`src/rtl/spi_regfile_pkg.sv`:
```
// Shared types and constants for the SPI register-file target.
package spi_regfile_pkg;

    // Value of the first frame bit selecting the transfer direction.
    localparam logic RW_WRITE = 1'b1;
    localparam logic RW_READ  = 1'b0;

    // Progress of the current frame. FR_DONE is the single clk in which
    // the finished frame is judged.
    typedef enum logic [1:0] {
        FR_IDLE,
        FR_HDR,
        FR_DATA,
        FR_DONE
    } frame_status_e;

    // Total frame length: RW bit, address field, data field.
    function automatic int frame_len(input int addr_w, input int data_w);
        return 1 + addr_w + data_w;
    endfunction

endpackage

```
`src/rtl/spi_regfile_peripheral_if.sv`:
```
// SPI pin bundle between the pads (controller side) and the target.
interface spi_regfile_peripheral_if;
    logic sclk;
    logic copi;
    logic ncs;
    logic cipo;
    logic cipo_oe;

    modport master (output sclk, output copi, output ncs, input cipo, input cipo_oe);
    modport slave  (input sclk, input copi, input ncs, output cipo, output cipo_oe);
endinterface

```
`src/rtl/spi_sync_edge.sv`:
```
// Multi-flop synchroniser for one asynchronous input with a history flop
// providing single-clk rise/fall pulses of the synchronised level.
module spi_sync_edge #(
    parameter int   STAGES  = 2,
    parameter logic RST_VAL = 1'b0
) (
    input  logic clk,
    input  logic rst_n,
    input  logic din,
    output logic dout,
    output logic rise,
    output logic fall
);

    logic [STAGES-1:0] chain;
    logic              hist;

    // Shift the raw input through the chain; hist keeps the previous synced level.
    always_ff @(posedge clk or negedge rst_n) begin
        if (!rst_n) begin
            chain <= {STAGES{RST_VAL}};
            hist  <= RST_VAL;
        end else begin
            chain <= {chain[STAGES-2:0], din};
            hist  <= chain[STAGES-1];
        end
    end

    assign dout = chain[STAGES-1];
    assign rise = dout & ~hist;
    assign fall = ~dout & hist;

endmodule

```
`src/rtl/spi_regfile_peripheral.sv`:
```
// SPI mode-0 target in front of NUM_REGS read/write configuration registers.
// Frame: RW, ADDR[ADDR_W-1:0], DATA[DATA_W-1:0], MSB first. Frames are
// judged once after chip select rises; bad frames never touch the bank.
//
// Strobe semantics: wr_strobe[i] is high for exactly the one clk in which
// regs_flat slice i first shows the new value; frame_err is a one-clk pulse
// per discarded frame. Neither has backpressure.
module spi_regfile_peripheral
    import spi_regfile_pkg::*;
#(
    parameter int NUM_REGS    = 5,
    parameter int ADDR_W      = 7,
    parameter int DATA_W      = 8,
    parameter int SYNC_STAGES = 2
) (
    input  logic                         clk,
    input  logic                         rst_n,
    spi_regfile_peripheral_if.slave      spi,
    output logic [NUM_REGS*DATA_W-1:0]   regs_flat,
    output logic [NUM_REGS-1:0]          wr_strobe,
    output logic                         frame_err,
    output frame_status_e                frame_state
);

    localparam int FRAME_LEN = frame_len(ADDR_W, DATA_W);
    localparam int HDR_LEN   = 1 + ADDR_W;
    localparam int CNT_W     = $clog2(FRAME_LEN + 2);
    // Wide enough for both the header latch and the data field.
    localparam int RX_W      = (ADDR_W > DATA_W) ? ADDR_W : DATA_W;

    localparam logic [CNT_W-1:0]  CNT_HDR_M1 = CNT_W'(HDR_LEN - 1);
    localparam logic [CNT_W-1:0]  CNT_HDR    = CNT_W'(HDR_LEN);
    localparam logic [CNT_W-1:0]  CNT_FULL   = CNT_W'(FRAME_LEN);
    localparam logic [CNT_W-1:0]  CNT_SAT    = CNT_W'(FRAME_LEN + 1);
    localparam logic [ADDR_W:0]   NUM_REGS_A = (ADDR_W + 1)'(NUM_REGS);

    // Synchronised pins
    logic sclk_unused_lvl, sclk_rise, sclk_fall;
    logic copi_s, copi_unused_rise, copi_unused_fall;
    logic ncs_s, ncs_rise, ncs_fall;

    spi_sync_edge #(.STAGES(SYNC_STAGES), .RST_VAL(1'b0)) u_sync_sclk (
        .clk(clk), .rst_n(rst_n), .din(spi.sclk),
        .dout(sclk_unused_lvl), .rise(sclk_rise), .fall(sclk_fall)
    );

    spi_sync_edge #(.STAGES(SYNC_STAGES), .RST_VAL(1'b0)) u_sync_copi (
        .clk(clk), .rst_n(rst_n), .din(spi.copi),
        .dout(copi_s), .rise(copi_unused_rise), .fall(copi_unused_fall)
    );

    spi_sync_edge #(.STAGES(SYNC_STAGES), .RST_VAL(1'b1)) u_sync_ncs (
        .clk(clk), .rst_n(rst_n), .din(spi.ncs),
        .dout(ncs_s), .rise(ncs_rise), .fall(ncs_fall)
    );

    // Frame datapath state
    logic [CNT_W-1:0]   bit_cnt;
    logic [RX_W-1:0]    rx_sr;
    logic               rw_q;
    logic [ADDR_W-1:0]  addr_q;
    logic [DATA_W-1:0]  tx_sr;
    logic               tx_active;
    logic [DATA_W-1:0]  regs_q [NUM_REGS];
    logic [DATA_W-1:0]  rd_data;

    frame_status_e      state_q, state_d;
    logic               commit, discard;
    logic               len_ok, addr_ok;
    logic [NUM_REGS-1:0] wr_sel;

    assign len_ok  = (bit_cnt == CNT_FULL);
    assign addr_ok = ({1'b0, addr_q} < NUM_REGS_A);

    // Readback source: selected register, zero for unmapped addresses.
    always_comb begin
        rd_data = '0;
        for (int i = 0; i < NUM_REGS; i++) begin
            if ({1'b0, addr_q} == (ADDR_W + 1)'(i)) rd_data = regs_q[i];
        end
    end

    // Receive shifting, bit counting, header latch and readback shifting.
    always_ff @(posedge clk or negedge rst_n) begin
        if (!rst_n) begin
            bit_cnt   <= '0;
            rx_sr     <= '0;
            rw_q      <= RW_READ;
            addr_q    <= '0;
            tx_sr     <= '0;
            tx_active <= 1'b0;
        end else if (ncs_fall) begin
            bit_cnt   <= '0;
            rx_sr     <= '0;
            rw_q      <= RW_READ;
            addr_q    <= '0;
            tx_active <= 1'b0;
        end else if (ncs_rise) begin
            tx_active <= 1'b0;
        end else if (!ncs_s) begin
            if (sclk_rise) begin
                rx_sr <= {rx_sr[RX_W-2:0], copi_s};
                if (bit_cnt != CNT_SAT) bit_cnt <= bit_cnt + 1'b1;
                // Capture RW+ADDR on the same edge that completes the header.
                if (bit_cnt == CNT_HDR_M1) {rw_q, addr_q} <= {rx_sr[ADDR_W-1:0], copi_s};
            end
            if (sclk_fall && (rw_q == RW_READ)) begin
                if (bit_cnt == CNT_HDR) begin
                    tx_sr     <= rd_data;
                    tx_active <= 1'b1;
                end else if ((bit_cnt > CNT_HDR) && (bit_cnt < CNT_FULL)) begin
                    tx_sr <= {tx_sr[DATA_W-2:0], 1'b0};
                end else if (bit_cnt >= CNT_FULL) begin
                    tx_active <= 1'b0;
                end
            end
        end
    end

    assign spi.cipo    = tx_active & tx_sr[DATA_W-1];
    assign spi.cipo_oe = ~ncs_s;

    // Frame status register.
    always_ff @(posedge clk or negedge rst_n) begin
        if (!rst_n) state_q <= FR_IDLE;
        else        state_q <= state_d;
    end

    // Frame status next-state and end-of-frame verdict.
    always_comb begin
        state_d = state_q;
        commit  = 1'b0;
        discard = 1'b0;
        unique case (state_q)
            FR_IDLE: if (ncs_fall) state_d = FR_HDR;
            FR_HDR: begin
                if (ncs_rise)                  state_d = FR_DONE;
                else if (bit_cnt == CNT_HDR)   state_d = FR_DATA;
            end
            FR_DATA: if (ncs_rise) state_d = FR_DONE;
            FR_DONE: begin
                if (len_ok && addr_ok) commit  = (rw_q == RW_WRITE);
                else                   discard = 1'b1;
                state_d = FR_IDLE;
            end
        endcase
    end

    assign frame_state = state_q;

    // One-hot write select for a committed frame.
    always_comb begin
        wr_sel = '0;
        for (int i = 0; i < NUM_REGS; i++) begin
            wr_sel[i] = commit && ({1'b0, addr_q} == (ADDR_W + 1)'(i));
        end
    end

    // Register bank update with matching strobe and error pulses.
    always_ff @(posedge clk or negedge rst_n) begin
        if (!rst_n) begin
            for (int i = 0; i < NUM_REGS; i++) regs_q[i] <= '0;
            wr_strobe <= '0;
            frame_err <= 1'b0;
        end else begin
            wr_strobe <= wr_sel;
            frame_err <= discard;
            for (int i = 0; i < NUM_REGS; i++) begin
                if (wr_sel[i]) regs_q[i] <= rx_sr[DATA_W-1:0];
            end
        end
    end

    // Flatten the bank for the downstream config logic.
    always_comb begin
        regs_flat = '0;
        for (int i = 0; i < NUM_REGS; i++) regs_flat[i*DATA_W +: DATA_W] = regs_q[i];
    end

endmodule

```
`src/flat_wrapper.sv`:
```
// flat-port wrapper written by rule: the top's interface ports become plain ports
module spi_regfile_peripheral_flat import spi_regfile_pkg::*;
#(
    parameter int NUM_REGS    = 5,
    parameter int ADDR_W      = 7,
    parameter int DATA_W      = 8,
    parameter int SYNC_STAGES = 2
)
  (clk, rst_n, regs_flat, wr_strobe, frame_err, frame_state, spi_sclk, spi_copi, spi_ncs, spi_cipo, spi_cipo_oe);
  spi_regfile_peripheral_if spi_i ();
  input  logic clk;
  input  logic rst_n;
  output logic [NUM_REGS*DATA_W-1:0] regs_flat;
  output logic [NUM_REGS-1:0] wr_strobe;
  output logic frame_err;
  output frame_status_e frame_state;
  input wire logic [$bits(spi_i.sclk)-1:0] spi_sclk;
  input wire logic [$bits(spi_i.copi)-1:0] spi_copi;
  input wire logic [$bits(spi_i.ncs)-1:0] spi_ncs;
  output wire logic [$bits(spi_i.cipo)-1:0] spi_cipo;
  output wire logic [$bits(spi_i.cipo_oe)-1:0] spi_cipo_oe;
  assign spi_i.sclk = spi_sclk;
  assign spi_i.copi = spi_copi;
  assign spi_i.ncs = spi_ncs;
  assign spi_cipo = spi_i.cipo;
  assign spi_cipo_oe = spi_i.cipo_oe;
  spi_regfile_peripheral #(.NUM_REGS(NUM_REGS), .ADDR_W(ADDR_W), .DATA_W(DATA_W), .SYNC_STAGES(SYNC_STAGES)) u_core (.clk(clk), .rst_n(rst_n), .spi(spi_i), .regs_flat(regs_flat), .wr_strobe(wr_strobe), .frame_err(frame_err), .frame_state(frame_state));
endmodule
```
`config.mk`:
```
export PLATFORM = asap7
export DESIGN_NAME = spi_regfile_peripheral_flat
export DESIGN_NICKNAME = d
export VERILOG_FILES = /design/src/rtl/spi_regfile_pkg.sv /design/src/rtl/spi_regfile_peripheral_if.sv /design/src/rtl/spi_sync_edge.sv /design/src/rtl/spi_regfile_peripheral.sv /design/src/flat_wrapper.sv
export SDC_FILE = /design/constraint.sdc
export NUM_CORES = 1
export LEC_CHECK = 0
export BUFFER_PORTS_ARGS = -buffer_cell BUFx4_ASAP7_75t_R
export CAP_MARGIN = 20
export CORE_ASPECT_RATIO = 2
export CORE_MARGIN = 1
export CORE_UTILIZATION = 52
export CORNER = BC
export CTS_CLUSTER_SIZE = 10
export DETAILED_ROUTE_END_ITERATION = 7
export PLACE_DENSITY = 0.74
export SYNTH_ARGS = -nofsm -noshare
export SYNTH_HDL_FRONTEND = slang
export SYNTH_HIERARCHICAL = 1
export SYNTH_MINIMUM_KEEP_SIZE = 0
export SYNTH_SLANG_ARGS = --single-unit
```
`constraint.sdc`:
```
# times in ps, capacitances in fF
create_clock -name clk -period 670 [get_ports clk]
set_clock_uncertainty 15 [all_clocks]
set_input_delay 134 -clock clk [delete_from_list [all_inputs] [get_ports clk]]
set_output_delay 134 -clock clk [all_outputs]
set_load 2 [all_outputs]
```
; After elaboration in Yosys (flattened, before gate mapping)
; Index checks and enable logic that the tools add are counted.
[totals]
latch_bits = 0
mem_count = 0
rom_bits = 0
ramBits = 0
wordCells = 118
register_bits = 86
[op_classes]
mux = 42
n_mul = 0
n_eq_ne = 18
reduce_logical = 22
bitwise_logic = 12
div_mod_pow = 0
shifts = 0
n_lt_le_gt_ge = 4
addsub = 1
[op_table]
columns = operator, n
row1 = $mux W8, 11
row2 = $mux W7, 5
row3 = $mux W5, 5
row4 = $mux W1, 16
row5 = $eq A7 B2 Y1 const B, 2
row6 = $reduce_and A4 Y1, 3
row7 = $logic_and A1 B1 Y1, 8
row8 = $mux W2, 4
row9 = $pmux W2 S4, 1
row10 = $reduce_bool A2 Y1, 4
row11 = $eq A7 B1 Y1 const B, 1
row12 = $eq A7 B3 Y1 const B, 1
row13 = $logic_not A7 Y1, 1
row14 = $lt A7 B3 Y1 const B, 1
row15 = $not A1 Y1, 7
row16 = $ne A2 B1 Y1 const B, 3
row17 = $ne A3 B1 Y1 const B, 2
row18 = $reduce_and A3 Y1, 2
row19 = $add A5 B1 Y5 const B, 1
row20 = $and A1 B1 Y1, 5
row21 = $eq A5 B3 Y1 const B, 1
row22 = $eq A5 B4 Y1 const B, 1
row23 = $eq A5 B5 Y1 const B, 1
row24 = $ge A5 B5 Y1 const B, 1
row25 = 11 further kinds, 12

; Logic depth before layout (Yosys ltp)
; Gate-level depths: netlist of run 1.
[depth]
word_depth = 8
mapped_depth = 9
ltp_nobuf = 7

; Cells and area by module
; Netlist of run 1, hierarchy kept.
[modules_own_cells]
columns = mod, area_per_inst_um2, n_inst, seq_area_each_um2, cells_each
row1 = spi_regfile_peripheral, 60.055, 1, 29.568, 422
row2 = spi_sync_edge, 1.545, 3, 1.137, 8

; Worst setup path before layout of run 1
; OpenSTA, ideal clock, no wires.
[synth_path]
path_type = reg-to-reg
from = register u_core.u_sync_sclk.chain[1]
to = register u_core.addr_q[5]
setup_slack_ps = 440.2
synth_period_minus_slack_ps = 229.8
path_stages_with_launch = 10
n_path_buf = 2
arrival_ps = 200.0
cell_sequence = DFFASRHQNx1 > INVx4 > AND2x4 > INVx1 > OR3x1 > OR4x1 > BUFx2 > BUFx2 > NAND2x1 > OA211x2
[synth_between]
elab_chain_len = 3
[synth_lines]
columns = element, line_no
row1 = from (decl), spi_sync_edge.sv:15  ; logic [STAGES-1:0] chain;
row2 = from (signal assigned), spi_sync_edge.sv:21  ; chain <= {STAGES{RST_VAL}};
row3 = from (signal assigned), spi_sync_edge.sv:24  ; chain <= {chain[STAGES-2:0], din};
row4 = $and A1 B1 Y1, spi_sync_edge.sv:30  ; assign rise = dout & ~hist;
row5 = via u_core.sclk_rise, spi_regfile_peripheral.sv:38  ; logic sclk_unused_lvl, sclk_rise, sclk_fall;
row6 = $reduce_bool A2 Y1 (no line), --
row7 = $reduce_and A4 Y1 (no line), --
row8 = to (signal assigned), spi_regfile_peripheral.sv:105  ; if (bit_cnt == CNT_HDR_M1) {rw_q, addr_q} <= {rx_sr[ADDR_W-1:0], copi_s};
row9 = to (decl), spi_regfile_peripheral.sv:61  ; logic [ADDR_W-1:0] addr_q;
; The timed path passes the listed nets, and every way through them passes these cells.
; A chain may end at the register's enable or synchronous reset.

; Worst setup path after layout of run 1
[layout_path]
from = register u_core.state_q[1] (netlist: u_core/frame_state[1])
to = output frame_state[1]
[layout_lines]
columns = element, line_no
row1 = from (decl), spi_regfile_peripheral.sv:67  ; frame_status_e state_q, state_d;
row2 = from (signal assigned), spi_regfile_peripheral.sv:126  ; else state_q <= state_d;
row3 = to (decl), flat_wrapper.sv:16  ; output frame_status_e frame_state;
; No word-level cell between the ends.

==> results.sh, run 1 <==
export IMPL_cts_buffers_inserted=9
export IMPL_min_path_cells=1
export IMPL_count_of_inserted_antenna_diode_cells=0
export IMPL_grt_start_max_net_pins=87
export IMPL_yosysWarningCount=36
export IMPL_cp_cell_sequence="INVx1 > BUFx4"
export IMPL_drive_gt1_share_pct=29.33
export IMPL_rr_startpoint="u_core/u_sync_ncs/chain[1]$_DFF_PN1_"
export IMPL_period_utilization_post_route_pct=44.39
export IMPL_worst_slew_pin_slew_ps=228.8
export IMPL_timing_final_max_slew_violations=0
export IMPL_wl_m4_um=77
export IMPL_critical_path_required_ps=521
export IMPL_post_synth_cell_area_avg_sq_um=0.1446
export IMPL_flow_area_growth_from_synthesis_pct=17.88
export IMPL_holdBufCountCts=0
export IMPL_cts_reportedPaths_clkPinSlew_ps=18
export IMPL_utilization_after_layout_pct=63.12
export IMPL_timing_critical_path_to_type="output pin"
export IMPL_gpl_final_weighted_congestion=0.6025
export IMPL_dp_hpwl_um=991.9
export IMPL_global_route_wire_length_before_repair_mm=2.058
export IMPL_final_nets=567
export IMPL_rsz0062_at_grt="false"
export IMPL_clock_sinks=86
export IMPL_vdd_drop_max_v=0.001320
export IMPL_final_cell_mix="DFFASRHQNx1_ASAP7_75t_R (86), TIEHIx1_ASAP7_75t_R (86), INVx1_ASAP7_75t_R (72)"
export IMPL_critical_path_startpoint_type="flop"
export IMPL_status="complete, no violations"
export IMPL_tritoncts_clock_tree="built"
export IMPL_die_area_sq_um=174.3
export IMPL_die_height_um=17.70
export IMPL_timing_final_hold_violations=0
export IMPL_setup_viol=0
export IMPL_dp_cells=665
export IMPL_static_leakage_uw=0.03886
export IMPL_setup_tns_ps=0
export IMPL_synthesized_netlist_cell_count=443
export IMPL_worst_hold_path_endpoint="u_core/u_sync_sclk/chain[1]$_DFF_PN0_"
export IMPL_post_drt_wl_per_cell_um=1.932
export IMPL_die_x_um=9.849
export IMPL_floorplan_io_pins=55
export IMPL_worst_r2r_endpoint="u_core/tx_sr[4]$_DFFE_PN0P_"
export IMPL_period_minus_slack_ps=297.4
export IMPL_insertion_delay_ps=48
export IMPL_floorplan_initialDensity_pct=53.55
export IMPL_worst_r2r_cell_count=7
export IMPL_hold_path_startpoint="u_core/u_sync_sclk/chain[0]$_DFF_PN0_"
export IMPL_maxClockFrequency_mhz=3362
export IMPL_detailedRoute_firstPassIterationCount=4
export IMPL_via_count=4394
export IMPL_timing_worst_setup_path_type="reg2out"
export IMPL_critical_path_slowest_cell="DFFASRHQNx1_ASAP7_75t_R"
export IMPL_grt_pass1_vias=4017
export IMPL_clock_root_buffer="BUFx4_ASAP7_75t_R"
export IMPL_num_rows=57
export IMPL_fin_cells=680
export IMPL_gr_usage_all_layers_pct=9.269
export IMPL_m2_length_um=419
export IMPL_max_stage_delay_ps=59
export IMPL_final_antenna_net_count=0
export IMPL_drt_first_iter_violations=97
export IMPL_maxCapViolations=0
export IMPL_grt_ovfl_total=0
export IMPL_critPathArrivalTime_ps=148
export IMPL_rrSetupSlack_ps=384
export IMPL_cts_buffer_depth=2
export IMPL_worst_slew_margin_rel_pct=28.50
export IMPL_drc=0
export IMPL_wire_length_after_detailed_routing_mm=1.314
export IMPL_synth_area_sq_um=64.08
export IMPL_wl_m3_um=770
export IMPL_cp_max_fo=7
export IMPL_cts_repair_resized=0
export IMPL_core_sq_um=119.7
export IMPL_detail_route_vias_per_cell=6.462
export IMPL_holdCritPathClass="reg2reg"
export IMPL_port_buffer_count=54
export IMPL_power_density_nw_per_um2=3955
export IMPL_post_cts_setup_buffer_count=0
export IMPL_cts_htree_levels=3
[area by class of cell]
cell class,count,area (sq um)
Fill cell,670,44.13
Sequential cell,86,32.60
Multi-Input combinational cell,249,25.03
Timing Repair Buffer,54,5.511
Tie cell,86,3.762
Inverter,76,3.470
Tap cell,114,3.324
Clock buffer,13,1.677
Clock inverter,2,0.1604
[registers in the layout, summed over array words and instances (netlist names)]
name                      cells
u_core/u_sync_ncs/hist        1
u_core/frame_err              1
u_core/rx_sr                  8
u_core/addr_q                 7
u_core/tx_sr                  8
u_core/tx_active              1
u_core/regs_flat             40
u_core/u_sync_ncs/chain       2
u_core/u_sync_sclk/chain      2
u_core/u_sync_copi/chain      2
u_core/bit_cnt                5
u_core/u_sync_sclk/hist       1
u_core/wr_strobe              5
u_core/frame_state            2
u_core/rw_q                   1
[metal layers]
layer	share of wire, %	track usage (%)	vias to the layer above
M1	-	-	1606
M2	32	18.11	2511
M3	59	21.72	228
M4	5.9	1.693	49
M5	3.6	3.106	0
M6	0	0	0
M7	0	0	-
[power breakdown]
part,switching [uW],internal (uW)
sequential,10.4,122
clock,64.5,63.8
combinational,23.1,15.3
total,98.0,201
[metrics by stage]
stage	instance area (sq um)	worst slack [ps]	power [uW]	hold slack, ps
after floorplan	67.67	440.2	160.8	15.83
after global placement	73.70	394.6	172.9	16.41
after detailed placement	73.70	388.2	173.7	17.16
after CTS	75.54	371.9	299.6	17.19
after global routing	75.54	367.3	306.4	17.92
final	75.54	372.6	298.8	17.08
[how the worst max path moves through the flow]
stage               slack (ps)  cells past startpoint                           end                             startpoint
finish                     373                      2                frame_state[1]      u_core/frame_state[1]$_DFFE_PN0P_
global route               367                      2                frame_state[1]      u_core/frame_state[1]$_DFFE_PN0P_
global placement           395                      7   u_core/tx_sr[4]$_DFFE_PN0P_   u_core/u_sync_ncs/chain[1]$_DFF_PN1_
floorplan                  440                      9  u_core/addr_q[5]$_DFFE_PN0P_  u_core/u_sync_sclk/chain[1]$_DFF_PN0_
detailed placement         388                      7   u_core/tx_sr[4]$_DFFE_PN0P_   u_core/u_sync_ncs/chain[1]$_DFF_PN1_
CTS                        372                      2                frame_state[1]      u_core/frame_state[1]$_DFFE_PN0P_
[worst max-delay path: cells and delay by family, from the launching register on]
kind                   cells  cell delay (ps)
buffers and inverters      2               41
flip-flops                 1               59
No activity file was read; power rests on OpenSTA's default activity.
==> run 2, diff against run 1 <==
Settings changed: ABC_AREA set to 1, PLACE_DENSITY 0.74 to 0.73.
Clock period 670 ps to 306 ps, I/O delays scaled along.
==> run 2 against run 1 <==
Compared with the run above: final cell count grew 16%; synthesized cell count up 19%; register-to-register slack got worse by 330 ps; combinational power grew to 4.7 times the previous value; worst hold slack lost 15 ps; via count rose by 11%; clock power is 140% higher; sequential cell count stayed put.
==> results.sh, run 2 <==
export IMPL_critPathMostFrequentCell="AND3x1_ASAP7_75t_R"
export IMPL_critPathArrivalTime_ps=284
export IMPL_timing_critical_path_to_type="flop"
export IMPL_synth_area_sq_um=76.28
export IMPL_sw_ratio_pct=36.50
export IMPL_die_x_um=10.56
export IMPL_dp_hpwl_mm=1.253
export IMPL_detailedRoute_firstPassIterationCount=3
export IMPL_critical_path_required_ps=335
export IMPL_largest_register_ffs=40
export IMPL_power_density_nw_per_um2=8721
export IMPL_critical_path_slowest_cell="DFFASRHQNx1_ASAP7_75t_R"
export IMPL_comb_power_share_pct=23.0
export IMPL_clock_root_buffer="BUFx4_ASAP7_75t_R"
export IMPL_count_of_inserted_antenna_diode_cells=0
export IMPL_yosysWarningCount=36
export IMPL_wire_length_after_detailed_routing_mm=1.570
export IMPL_drive_gt1_share_pct=19.52
export IMPL_synthesized_netlist_cell_count=525
export IMPL_num_rows=63
export IMPL_global_route_wire_length_before_repair_mm=2.487
export IMPL_timing_final_hold_violations=0
export IMPL_setup_tns_ps=0
export IMPL_period_utilization_post_route_pct=83.37
export IMPL_vdd_drop_max_v=0.003081
export IMPL_tritoncts_clock_tree="built"
export IMPL_cts_htree_levels=3
export IMPL_drt_first_iter_violations=62
export IMPL_gr_usage_all_layers_pct=9.992
export IMPL_static_leakage_uw=0.04352
export IMPL_critical_path_startpoint_type="flop"
export IMPL_maxCapViolations=0
export IMPL_die_height_um=19.13
export IMPL_grt_ovfl_total=0
export IMPL_total_switching_power_uw=287.7
export IMPL_cts_buffers_inserted=9
export IMPL_timing_worst_setup_path_type="reg2reg"
export IMPL_pwr_share_seq_pct=38.1
export IMPL_core_sq_um=145.1
export IMPL_holdCritPathClass="in2async"
export IMPL_drc=0
export IMPL_final_nets=666
export IMPL_status="complete, no violations"
export IMPL_worst_slew_pin_slew_ps=111.5
export IMPL_rsz0062_at_grt="false"
export IMPL_via_count=4868
export IMPL_setup_viol=0
export IMPL_worst_slew_margin_rel_pct=65.16
export IMPL_post_drt_wl_per_cell_um=1.982
export IMPL_grt_pass1_vias=4605
export IMPL_detail_route_vias_per_cell=6.146
export IMPL_final_cell_mix="DFFASRHQNx1_ASAP7_75t_R (86), TIEHIx1_ASAP7_75t_R (86), INVx1_ASAP7_75t_R (72)"
export IMPL_period_minus_slack_ps=255.1
export IMPL_insertion_delay_ps=49
export IMPL_cp_cell_sequence="INVx2 > NOR2x1 > INVx1 > AND3x1 > AND3x1 > OR2x2 > OAI21x1"
export IMPL_maxClockFrequency_mhz=3920
export IMPL_flow_area_growth_from_synthesis_pct=18.48
export IMPL_clock_sinks=86
export IMPL_port_buffer_count=54
export IMPL_max_stage_delay_ps=53
export IMPL_cp_max_fo=11
export IMPL_floorplan_initialDensity_pct=52.56
export IMPL_share_clk_of_total_power_pct=39.0
export IMPL_grt_start_max_net_pins=41
export IMPL_post_synth_cell_area_avg_sq_um=0.1453
export IMPL_timing_final_max_slew_violations=0
export IMPL_cts_buffer_depth=2
export IMPL_totalPowerFinal_uw=788.2
export IMPL_cts_reportedPaths_clkPinSlew_ps=19
export IMPL_floorplan_io_pins=55
export IMPL_internal_power_uw=500.5
export IMPL_gpl_final_weighted_congestion=0.5825
export IMPL_die_area_sq_um=202.1
export IMPL_final_antenna_net_count=0
run 2: changes by cell type in the layout (fill, tap and decap cells not counted), moves of 7 or more:
| cell | previous run | this run |
|---|---|---|
| BUFx3_ASAP7_75t_R | 0 | 8 |
| OAI21x1_ASAP7_75t_R | 5 | 67 |
| AND4x1_ASAP7_75t_R | 8 | 0 |
| NOR3x1_ASAP7_75t_R | 0 | 13 |
| OR3x1_ASAP7_75t_R | 11 | 2 |
| NOR2x1_ASAP7_75t_R | 5 | 33 |
| INVx2_ASAP7_75t_R | 1 | 8 |
| OA211x2_ASAP7_75t_R | 29 | 0 |
| AO21x1_ASAP7_75t_R | 14 | 23 |
| OA21x2_ASAP7_75t_R | 49 | 3 |
| NAND3x1_ASAP7_75t_R | 0 | 46 |
| NOR2x2_ASAP7_75t_R | 0 | 7 |
| OAI22x1_ASAP7_75t_R | 0 | 8 |
run 2: per-layer routing:
| metal | wire length, um | vias up | global-route usage [%] | share of wire [%] |
|---|---|---|---|---|
| M4 | 99 | 45 | 2.154 | 6.3 |
| M6 | 0 | 0 | 0 | 0 |
| M3 | 939 | 231 | 23.80 | 60 |
| M5 | 48 | 0 | 3.015 | 3.1 |
| M1 | - | 1853 | - | - |
| M7 | 0 | - | 0 | 0 |
| M2 | 482 | 2739 | 18.98 | 31 |
run 2: cell type report:
| type | count | area, sq um |
|---|---|---|
| clock inverter | 3 | 0.2624 |
| inverter | 85 | 4.068 |
| multi-input combinational | 324 | 37.21 |
| fill | 753 | 54.75 |
| clock buffer | 13 | 1.793 |
| timing repair buffer | 69 | 7.013 |
| sequential | 86 | 32.60 |
| tie | 86 | 3.762 |
| tap | 126 | 3.674 |
run 2: per-stage QoR:
| stage | setup slack (ps) | cells | area [sq um] | hold slack (ps) | util (%) |
|---|---|---|---|---|---|
| 3_5_place_dp | 55.87 | 773 | 88.11 | 16.76 | 60.71 |
| 6_report | 50.88 | 792 | 90.38 | 2.117 | 62.28 |
| 5_1_grt | 44.10 | 792 | 90.38 | 1.067 | 62.28 |
| 3_3_place_gp | 58.75 | 773 | 88.11 | 16.26 | 60.71 |
| 2_1_floorplan | 87.75 | 607 | 79.87 | 15.83 | - |
| 4_1_cts | 51.13 | 792 | 90.38 | 4.825 | 62.28 |
run 2: what timing repair did:
action                                 4_1_cts  5_1_grt
hold buffers                                 3        0
endpoints found under the hold margin        3        0
setup buffers                                0        0
setup endpoints to repair                    0        0
resized for setup                            0        0
run 2: worst paths after layout:
check	startpoint	end	slack [ps]	cells past startpoint
worst max-delay path	u_core/u_sync_ncs/hist$_DFF_PN1_	u_core/addr_q[6]$_DFFE_PN0P_	51	7
min in group clk	spi_copi	u_core/u_sync_copi/chain[0]$_DFF_PN0_	10	2
max in group asynchronous	rst_n	u_core/regs_flat[11]$_DFFE_PN0P_	199	2
worst min register to register	u_core/u_sync_ncs/chain[0]$_DFF_PN1_	u_core/u_sync_ncs/chain[1]$_DFF_PN1_	16	1
worst min-delay path	rst_n	u_core/regs_flat[34]$_DFFE_PN0P_	2	1
worst max register to register	u_core/u_sync_ncs/hist$_DFF_PN1_	u_core/addr_q[6]$_DFFE_PN0P_	51	7
run 2: critical path: cells and delay by family, from the launching register on:
kind	cells	cell delay, ps
buf+inv	2	27
compound gates	1	10
flops	1	53
simple gates	4	140
run 2: power by group through the flow:
stage	registers (uW)	clock network (uW)	logic (uW)
2_1_floorplan	305	0	143
3_5_place_dp	308	0	180
5_1_grt	301	323	190
3_3_place_gp	308	0	179
4_1_cts	300	310	182
6_report	300	307	181
==> run 3, diff against run 2 <==
Clock period 306 ps to 260 ps, I/O delays scaled along.
==> run 3 against run 2 <==
Compared with the run above: sequential power up 18%; first-iteration DRC count increased by 1.6%; combinational power up 21%; critical path depth did not move; highest routed layer unchanged; global-route usage rose by 0.18 points; worst hold slack improved by 6.1 ps; utilization grew 0.26 points; via count grew 2.1%; cell area is 0.42% higher; sequential cell count did not move; clock power down 8.5%; non-clock buffer count grew 11.
==> results.sh, run 3 (same netlist as run 2, synthesis figures left out) <==
export IMPL_status="complete, no violations"
export IMPL_critPathBufInv=2
export IMPL_final_nets=677
export IMPL_holdBufCountCts=4
export IMPL_port_buffer_count=54
export IMPL_detail_route_vias_per_cell=6.202
export IMPL_sw_ratio_pct=39.14
export IMPL_cts_buffer_depth=2
export IMPL_wire_length_after_detailed_routing_mm=1.624
export IMPL_fillers=798
export IMPL_dp_hpwl_mm=1.302
export IMPL_sequential_cell_area_sq_um=32.60
export IMPL_global_route_wire_length_before_repair_mm=2.527
export IMPL_num_rows=63
export IMPL_pwr_share_seq_pct=41.4
export IMPL_vdd_drop_max_v=0.003800
export IMPL_gpl_final_weighted_congestion=0.6048
export IMPL_critical_path_startpoint_type="flop"
export IMPL_timing_final_hold_violations=0
export IMPL_period_minus_slack_ps=238.3
export IMPL_cts_repair_resized=0
export IMPL_floorplan_initialDensity_pct=52.56
export IMPL_cp_max_fo=11
export IMPL_worst_slew_margin_rel_pct=64.98
export IMPL_total_switching_power_uw=334.0
export IMPL_utilization_after_layout_pct=62.54
export IMPL_gr_usage_all_layers_pct=10.18
export IMPL_internal_power_uw=519.4
export IMPL_critPathMostFrequentCell="NAND2x2_ASAP7_75t_R"
export IMPL_rsz0062_at_grt="false"
export IMPL_die_area_sq_um=202.1
export IMPL_grt_start_max_net_pins=43
export IMPL_timing_final_max_slew_violations=0
export IMPL_floorplan_io_pins=55
export IMPL_timing_worst_setup_path_type="reg2reg"
export IMPL_post_drt_wl_per_cell_um=2.027
export IMPL_grt_ovfl_total=0
export IMPL_drc=0
export IMPL_static_leakage_uw=0.04412
export IMPL_holdCritPathClass="in2async"
export IMPL_drive_gt1_share_pct=20.59
export IMPL_die_height_um=19.13
export IMPL_fin_cells=801
export IMPL_maxCapViolations=0
export IMPL_clock_sinks=86
export IMPL_fin_worst_hold_slack_ps=8.235
export IMPL_cp_cell_sequence="NAND2x2 > INVx1 > NAND2x2 > NOR2x2 > INVx4 > OAI21x1 > NAND2x1"
export IMPL_timing_critical_path_to_type="flop"
export IMPL_via_count=4968
export IMPL_cts_reportedPaths_clkPinSlew_ps=19
export IMPL_clock_root_buffer="BUFx4_ASAP7_75t_R"
export IMPL_cts_buffers_inserted=9
export IMPL_critPathArrivalTime_ps=258
export IMPL_max_stage_delay_ps=67
export IMPL_totalPowerFinal_uw=853.4
export IMPL_critical_path_slowest_cell="DFFASRHQNx1_ASAP7_75t_R"
export IMPL_setup_viol=0
export IMPL_wl_m3_mm=1.029
export IMPL_core_sq_um=145.1
export IMPL_worst_slew_pin_slew_ps=112.1
export IMPL_tritoncts_clock_tree="built"
export IMPL_comb_power_share_pct=25.6
export IMPL_grt_pass1_vias=4850
export IMPL_critical_path_required_ps=280
export IMPL_detailedRoute_firstPassIterationCount=3
export IMPL_dp_cells=780
export IMPL_setup_tns_ps=0
export IMPL_wl_m4_um=85
export IMPL_final_antenna_net_count=0
export IMPL_post_cts_setup_buffer_count=0
export IMPL_share_clk_of_total_power_pct=32.9
export IMPL_maxClockFrequency_mhz=4196
export IMPL_die_x_um=10.56
export IMPL_flow_area_growth_from_synthesis_pct=18.98
export IMPL_drt_first_iter_violations=63
export IMPL_largest_register_ffs=40
export IMPL_family_with_the_most_delay_on_the_worst_path="simple AND/OR/NAND/NOR gates"
export IMPL_final_cell_mix="DFFASRHQNx1_ASAP7_75t_R (86), TIEHIx1_ASAP7_75t_R (86), INVx1_ASAP7_75t_R (72)"
export IMPL_count_of_inserted_antenna_diode_cells=0
export IMPL_insertion_delay_ps=49
export IMPL_period_utilization_post_route_pct=91.67
export IMPL_m2_length_um=475
export IMPL_cts_htree_levels=3
export IMPL_area_of_the_multi_input_gates_sq_um=37.21
export IMPL_power_density_nw_per_um2=9403
[run 3: changes by cell type in the layout (fill, tap and decap cells not counted)]
cell	previous run	this run
BUFx6f_ASAP7_75t_R	4	6
BUFx3_ASAP7_75t_R	8	13
INVx3_ASAP7_75t_R	1	2
BUFx12_ASAP7_75t_R	3	0
INVx4_ASAP7_75t_R	5	4
BUFx2_ASAP7_75t_R	3	8
[run 3: cell type report]
type	count	area share, %
tie cells	86	4.145
multi-input cells	324	41.00
clock inverters	3	0.2731
inverters	85	4.482
well taps	126	4.048
repair buffers	80	8.851
clock buffers	11	1.285
flip-flops and latches	86	35.92
[run 3: power groups by stage]
stage | clock, uW | combinational, uW | sequential (uW)
after global placement | 0 | 213 | 362
after CTS | 282 | 217 | 354
after global routing | 297 | 228 | 355
after detailed placement | 0 | 215 | 363
final | 281 | 219 | 354
after floorplan | 0 | 168 | 359
[run 3: path summary, 6_finish.rpt]
check                                                       from                               endpoint  slack (ps)  depth (start not counted)
max in group asynchronous                                  rst_n       u_core/regs_flat[39]$_DFFE_PN0P_         147                          3
hold / removal                                             rst_n           u_core/addr_q[4]$_DFFE_PN0P_           8                          2
setup / recovery                    u_core/addr_q[2]$_DFFE_PN0P_        u_core/regs_flat[9]$_DFFE_PN0P_          22                          7
hold reg to reg            u_core/u_sync_sclk/chain[0]$_DFF_PN0_  u_core/u_sync_sclk/chain[1]$_DFF_PN0_          16                          1
min in group clk                                        spi_copi  u_core/u_sync_copi/chain[0]$_DFF_PN0_          14                          3
setup reg to reg                    u_core/addr_q[2]$_DFFE_PN0P_        u_core/regs_flat[9]$_DFFE_PN0P_          22                          7
[run 3: metrics by stage]
step                      worst slack (ps)  instance area (sq um)
final                                21.66                  90.76
after global routing                 12.91                  90.76
after CTS                            22.69                  90.54
after detailed placement             26.50                  88.84
after global placement               30.45                  88.84
after floorplan                      41.75                  79.87
[run 3: routing by layer]
layer	share of wire, %	up-vias	track usage [%]
M7	0	-	0
M6	0	0	0
M5	2.0	0	2.448
M4	5.2	36	1.852
M3	63	214	26.05
M2	29	2845	17.93
M1	-	1873	-
